File: config.mk
export PLATFORM = asap7
export DESIGN_NAME = rename
export DESIGN_NICKNAME = d
export VERILOG_FILES = /design/src/rtl/rename.sv
export SDC_FILE = /design/constraint.sdc
export NUM_CORES = 2
export LEC_CHECK = 0
export BUFFER_PORTS_ARGS = -buffer_cell BUFx4_ASAP7_75t_R
export CAP_MARGIN = 10
export CORE_UTILIZATION = 50
export CORNER = BC
export CTS_CLUSTER_SIZE = 25
export DETAILED_ROUTE_END_ITERATION = 7
export HOLD_SLACK_MARGIN = 8.0
export PLACE_DENSITY = 0.69
export SYNTH_ARGS = -nofsm -noshare
export SYNTH_HDL_FRONTEND = slang
export SYNTH_SLANG_ARGS = --single-unit
File: constraint.sdc
# times in ps, capacitances in fF
create_clock -name clk -period 5560 [get_ports clk]
set_clock_uncertainty 20 [all_clocks]
set_input_delay 278 -clock clk [delete_from_list [all_inputs] [get_ports clk]]
set_output_delay 278 -clock clk [all_outputs]
set_load 5 [all_outputs]
File: src/rtl/rename.sv
// Single-issue register rename stage: RAT lookup, free-list allocation, sequence ids,
// one registered output slot, reclamation on commit and clean restore on flush.
module rename #(
  parameter int ARFSIZE = 32,
  parameter int PRFSIZE = 64,
  parameter int ID_BITS = 16,
  localparam int AW   = $clog2(ARFSIZE),
  localparam int PW   = $clog2(PRFSIZE),
  localparam int CW   = $clog2(PRFSIZE + 1),
  localparam int SI_W = 80 + 3 * AW,
  localparam int DI_W = SI_W + ID_BITS + 4 * PW + 3
) (
  input  logic            clk,
  input  logic            rst,
  input  logic [SI_W-1:0] si_i,
  input  logic            si_i_valid,
  output logic            si_i_ready,
  output logic [DI_W-1:0] di_o,
  output logic            di_o_valid,
  input  logic            di_i_ready,
  input  logic            commit_i_valid,
  input  logic [AW-1:0]   commit_rd,
  input  logic [PW-1:0]   commit_prd,
  input  logic [PW-1:0]   commit_old_prd,
  input  logic            commit_old_prd_valid,
  input  logic            flush_i
);
  // si_i packing, MSB first: pc[32] fu[4] op[8] rs1 rs2 rs1_valid rs2_valid rd rd_valid imm[32] use_uimm
  localparam int SI_RDV  = 33;
  localparam int SI_RD   = 34;
  localparam int SI_RS2V = 34 + AW;
  localparam int SI_RS1V = 35 + AW;
  localparam int SI_RS2  = 36 + AW;
  localparam int SI_RS1  = 36 + 2 * AW;

  logic [PW-1:0]      rat_preg_q [ARFSIZE];
  logic [ARFSIZE-1:0] rat_ren_q;
  logic [PW-1:0]      fl_q [PRFSIZE];
  logic [PW-1:0]      head_q, head_d, tail_q, tail_d;
  logic [CW-1:0]      fl_count_q, fl_count_d;
  logic [ID_BITS-1:0] id_q, id_d;
  logic [DI_W-1:0]    di_q, di_d;
  logic               di_valid_q, di_valid_d;

  logic [AW-1:0] rs1_s, rs2_s, rd_s;
  logic          rs1_ren_s, rs2_ren_s, need_alloc_s, stall_fl_s, fire_s, pop_s, push_s, commit_clr_s;
  logic [PW-1:0] prd_s, old_prd_s;
  logic          old_prd_valid_s;

  function automatic logic [PW-1:0] wrap_inc(input logic [PW-1:0] p);
    if (p == PW'(PRFSIZE - 1)) begin
      return {PW{1'b0}};
    end else begin
      return p + PW'(1);
    end
  endfunction

  assign rs1_s = si_i[SI_RS1 +: AW];
  assign rs2_s = si_i[SI_RS2 +: AW];
  assign rd_s  = si_i[SI_RD +: AW];

  // x0 never carries a renamed bit, so the RAT lookup alone already yields 0 for it
  assign rs1_ren_s    = rat_ren_q[rs1_s] && si_i[SI_RS1V] && !si_i[0] && (rs1_s != {AW{1'b0}});
  assign rs2_ren_s    = rat_ren_q[rs2_s] && si_i[SI_RS2V] && (rs2_s != {AW{1'b0}});
  assign need_alloc_s = si_i[SI_RDV] && (rd_s != {AW{1'b0}});
  assign stall_fl_s   = need_alloc_s && (fl_count_q == {CW{1'b0}});
  assign si_i_ready   = !rst && !stall_fl_s && (!di_valid_q || di_i_ready) && !flush_i;
  assign fire_s       = si_i_valid && si_i_ready;
  assign pop_s        = fire_s && need_alloc_s;
  assign push_s       = commit_i_valid && commit_old_prd_valid && !flush_i;
  assign commit_clr_s = commit_i_valid && !flush_i && rat_ren_q[commit_rd]
                        && (rat_preg_q[commit_rd] == commit_prd);

  assign di_o       = di_q;
  assign di_o_valid = di_valid_q;

  // Destination allocation and next-state for the free-list pointers, id and output slot
  always_comb begin
    prd_s           = {PW{1'b0}};
    old_prd_s       = {PW{1'b0}};
    old_prd_valid_s = 1'b0;
    head_d          = head_q;
    tail_d          = tail_q;
    fl_count_d      = fl_count_q;
    id_d            = id_q;
    di_d            = di_q;
    di_valid_d      = di_valid_q;
    if (need_alloc_s) begin
      prd_s           = fl_q[head_q];
      old_prd_s       = rat_preg_q[rd_s];
      old_prd_valid_s = rat_ren_q[rd_s];
    end else begin
      prd_s           = {PW{1'b0}};
      old_prd_s       = {PW{1'b0}};
      old_prd_valid_s = 1'b0;
    end
    if (flush_i) begin
      head_d     = {PW{1'b0}};
      tail_d     = {PW{1'b0}};
      fl_count_d = CW'(PRFSIZE);
      di_valid_d = 1'b0;
    end else begin
      head_d = pop_s  ? wrap_inc(head_q) : head_q;
      tail_d = push_s ? wrap_inc(tail_q) : tail_q;
      case ({push_s, pop_s})
        2'b10:   fl_count_d = fl_count_q + CW'(1);
        2'b01:   fl_count_d = fl_count_q - CW'(1);
        default: fl_count_d = fl_count_q;
      endcase
      if (fire_s) begin
        di_d       = {si_i, id_q, rat_preg_q[rs1_s], rat_preg_q[rs2_s], rs1_ren_s, rs2_ren_s,
                      prd_s, old_prd_s, old_prd_valid_s};
        di_valid_d = 1'b1;
        id_d       = id_q + ID_BITS'(1);
      end else if (di_i_ready) begin
        di_valid_d = 1'b0;
      end else begin
        di_valid_d = di_valid_q;
      end
    end
  end

  // Pointer, counter, id and output-slot registers
  always_ff @(posedge clk or posedge rst) begin
    if (rst) begin
      head_q     <= {PW{1'b0}};
      tail_q     <= {PW{1'b0}};
      fl_count_q <= CW'(PRFSIZE);
      id_q       <= {ID_BITS{1'b0}};
      di_q       <= {DI_W{1'b0}};
      di_valid_q <= 1'b0;
    end else begin
      head_q     <= head_d;
      tail_q     <= tail_d;
      fl_count_q <= fl_count_d;
      id_q       <= id_d;
      di_q       <= di_d;
      di_valid_q <= di_valid_d;
    end
  end

  // RAT: commit clear is issued first so a same-cycle rename write to that areg wins
  always_ff @(posedge clk or posedge rst) begin
    if (rst) begin
      rat_ren_q <= {ARFSIZE{1'b0}};
      for (int i = 0; i < ARFSIZE; i++) rat_preg_q[i] <= {PW{1'b0}};
    end else if (flush_i) begin
      rat_ren_q <= {ARFSIZE{1'b0}};
    end else begin
      if (commit_clr_s) rat_ren_q[commit_rd] <= 1'b0;
      if (pop_s) begin
        rat_preg_q[rd_s] <= prd_s;
        rat_ren_q[rd_s]  <= 1'b1;
      end
    end
  end

  // Free-list storage; reset and flush refill it with 0..PRFSIZE-1 in order
  always_ff @(posedge clk or posedge rst) begin
    if (rst) begin
      for (int i = 0; i < PRFSIZE; i++) fl_q[i] <= PW'(i);
    end else if (flush_i) begin
      for (int i = 0; i < PRFSIZE; i++) fl_q[i] <= PW'(i);
    end else if (push_s) begin
      fl_q[tail_q] <= commit_old_prd;
    end
  end

  rename_chk #(.PRFSIZE(PRFSIZE), .CW(CW)) u_chk (
    .clk     (clk),
    .rst     (rst),
    .count_i (fl_count_q),
    .push_i  (push_s),
    .pop_i   (pop_s)
  );
endmodule

// Free-list occupancy checker: a push into a full list without a pop is an overflow.
module rename_chk #(
  parameter int PRFSIZE = 64,
  parameter int CW      = 7
) (
  input logic          clk,
  input logic          rst,
  input logic [CW-1:0] count_i,
  input logic          push_i,
  input logic          pop_i
);
  ap_no_overflow: assert property (@(posedge clk) disable iff (rst)
    !(push_i && !pop_i && (count_i == CW'(PRFSIZE))));
endmodule

==> results by group <==
Detailed routing
  – DRT iter0 DRCs: 1752
  – Routed WL: 19900 um
  – DR vias/cell: 8.55
  – TritonRoute pass-1 iters: 5
  – # DRC: 0
  – Top sig layer: M6
  – DRT antenna net count: 0
  – DR WL M4: 2590 um
  – Via count: 56200
  – Wirelength per Cell: 3.03 um
  – M3 Wirelength: 9980 um
  – Routed length on M2: 6670 um

Timing
  – Slew HR: -11.4%
  – RSZ-0062 raised after global routing: no
  – Count of pins over their slew limit: 50
  – Least-Margin Pin Slew: 357 ps
  – Max Freq: 1240 MHz
  – Final setup fails: 0
  – Final Hold Fails: 0
  – Final critical-path share of the clock period: 14.5%
  – Final min period: 805 ps
  – Setup TNS: 0 ps

Hold path
  – HP Start: di_o[16]
  – Worst hold path class: reg2reg

Synth
  – Most common cell in the synthesized netlist: NAND2x1
  – Mapped Avg Cell Area: 0.128 um2
  – Most instantiated cells after synthesis: NAND2x1, DFFASRHQNx1, OA211x2
  – Synth cell types: 34
  – Area leader, netlist: DFFASRHQNx1
  – Post-synth top area share: 40.9%
  – Main synth FF type: DFFASRHQNx1
  – Seq cells post-synth: 776
  – Ys Warns: 1
  – Asr flop ratio synth: 100%
  – Register area share after synthesis: 40.9%
  – Synth area leaders: DFFASRHQNx1, OA211x2, NAND2x1
  – Post-Synthesis Cells: 5630
  – Netlist Area Pre-Place: 719 um2

Power and ir drop
  – Pleak: 443 nW
  – Power Density: 630 nW/um2
  – Peak VDD IR: 535 uV

GRT
  – Vias in the first global route: 46800
  – Largest net degree at the start of global routing: 145
  – First-pass GRT wire length: 28900 um
  – Gr usage total: 14.3%
  – GRT overflow: 0

Clock tree
  – CTS tree: built
  – CTS H-tree lvls: 2
  – Post-CTS Setup Bufs: 0
  – Clock latency on the worst-skew pair: 84 ps
  – Reg clk slew, reported paths: 14 ps
  – Clock tree sinks: 776
  – PostCTS Resize Cnt: 0
  – CTS buffer count: 43
  – Clock Path Buffers: 3
  – CTS Root Cell: BUFx8
  – # hold bufs at CTS: 0

Critical path
  – Slowest CP cell: OR5x1
  – Crit path from: si_i[35]
  – Critical Path Source Type: input pin
  – Worst Path Buf+Inv: 2
  – Critical Path RT: 5262 ps
  – Most used cell, CP: BUFx4
  – Critical path class: in2out
  – FF-to-FF Start: head_q[1]
  – Crit-path max cell delay: 71 ps
  – Crit Path Max Fanout: 60
  – Critical-path cell list: BUFx4 > OR5x1 > AND4x1 > NOR2x1 > BUFx4
  – Crit. End Element: output pin
  – Delay-heaviest family, CP: simple AND/OR/NAND/NOR gates
  – WP data arrival: 507 ps

Final layout
  – Fraction of layout instances using a drive strength above 1: 25.8%
  – Fin nets: 6316
  – Syn-to-layout area delta: 7.53%
  – Post-layout util: 54.0%
  – Fillers: 7693
  – # diodes: 0

Job
  – Max-Cap Viols: 0

Floorplan
  – Initial Util: 50.2%
  – I/O pin count: 259
  – Die width: 39.9 um
  – Die Span Y: 39.9 um
  – Die area: 1590 um2
  – Core ar.: 1430 um2
  – Row Count: 140

Placed design
  – Detailed Place HPWL: 12400 um
  – PortBufs: 258
  – Placer congestion estimate: 0.629

Outcome
  – Failing checks: max-slew violations
  – Status: finished, violations left
[state kept, by name, summed over array words and instances (netlist names)]
name and count:
fl_q 384, fl_count_q 7, id_q 16, di_o_valid 1, di_o 138, rat_ren_q 32
rat_preg_q 186, tail_q 6, head_q 6
[through the flow]
| step | area [um2] | setup WS [ps] | total power, mW | instances | hold WS, ps |
|---|---|---|---|---|---|
| floorplan | 753 | 2881 | 0.303 | 6405 | 18.0 |
| finish | 773 | 4755 | 0.487 | 6580 | 19.5 |
| CTS | 773 | 4802 | 0.487 | 6579 | 19.9 |
| detailed placement | 753 | 4803 | 0.322 | 6501 | 19.8 |
| global route | 773 | 4767 | 0.498 | 6580 | 21.5 |
| global placement | 753 | 4805 | 0.321 | 6501 | 19.6 |
[placed cells by master, fill, tap and decap left out, drive strengths merged, types with 20 or more instances in the layout]
cell type	n
AND2	157
AND3	190
AND4	27
AO21	570
AO221	20
AO32	58
BUF	373
DFFASRHQN	776
INV	537
NAND2	838
NOR2	345
OA21	181
OA211	675
OAI21	20
OR2	161
OR3	402
OR4	30
TIEHI	776
[final timing paths]
check,end,slack [ps],depth (start not counted)
worst max register to register,rat_preg_q[105],4896,9
worst min-delay path,di_o[16],19,1
worst max-delay path,si_i_ready,4755,5
worst min register to register,di_o[16],19,1
min in group asynchronous,fl_q[61],216,2
max in group asynchronous,rat_preg_q[17],4924,6
[layout make-up]
type	instances	area (um2)	area share [%]
multi-input combinational	3764	361	46.7
sequential	776	294	38.1
tie	776	33.9	4.39
timing repair buffer	306	31.5	4.08
inverter	529	23.2	3.00
clock buffer	67	17.5	2.26
tap	351	10.2	1.32
clock inverter	11	1.72	0.223
[power breakdown]
group          internal [mW]  switching (mW)  total, mW
clock                 0.0897          0.0785      0.168
combinational         0.0530          0.0672      0.120
sequential             0.184          0.0140      0.198
[per-layer routing]
layer,vias up,track usage (%)
M6,0,0
M5,10,3.29
M3,4825,30.0
M2,31500,33.8
M4,479,2.92
M7,-,0
M1,19400,-
[logic make-up after synthesis]
family | count (synthesis) | share of synthesized area, %
fa+ha+maj | 1 | 0.0284
other cells | 1 | 0.00609
xor+xnor | 16 | 0.357
buf+inv | 1089 | 8.90
simple gates | 2170 | 26.6
flops | 776 | 40.9
compound gates | 1577 | 23.1
[worst reg2reg max path, delay by kind of cell (launching register included)]
family | cells | stage delay (ps)
flip-flops | 1 | 43
AND/OR/NAND/NOR | 3 | 54
buffers and inverters | 2 | 207
AO/OA/AOI/OAI | 4 | 334
Note: power is estimated with default switching activity, not from simulation.
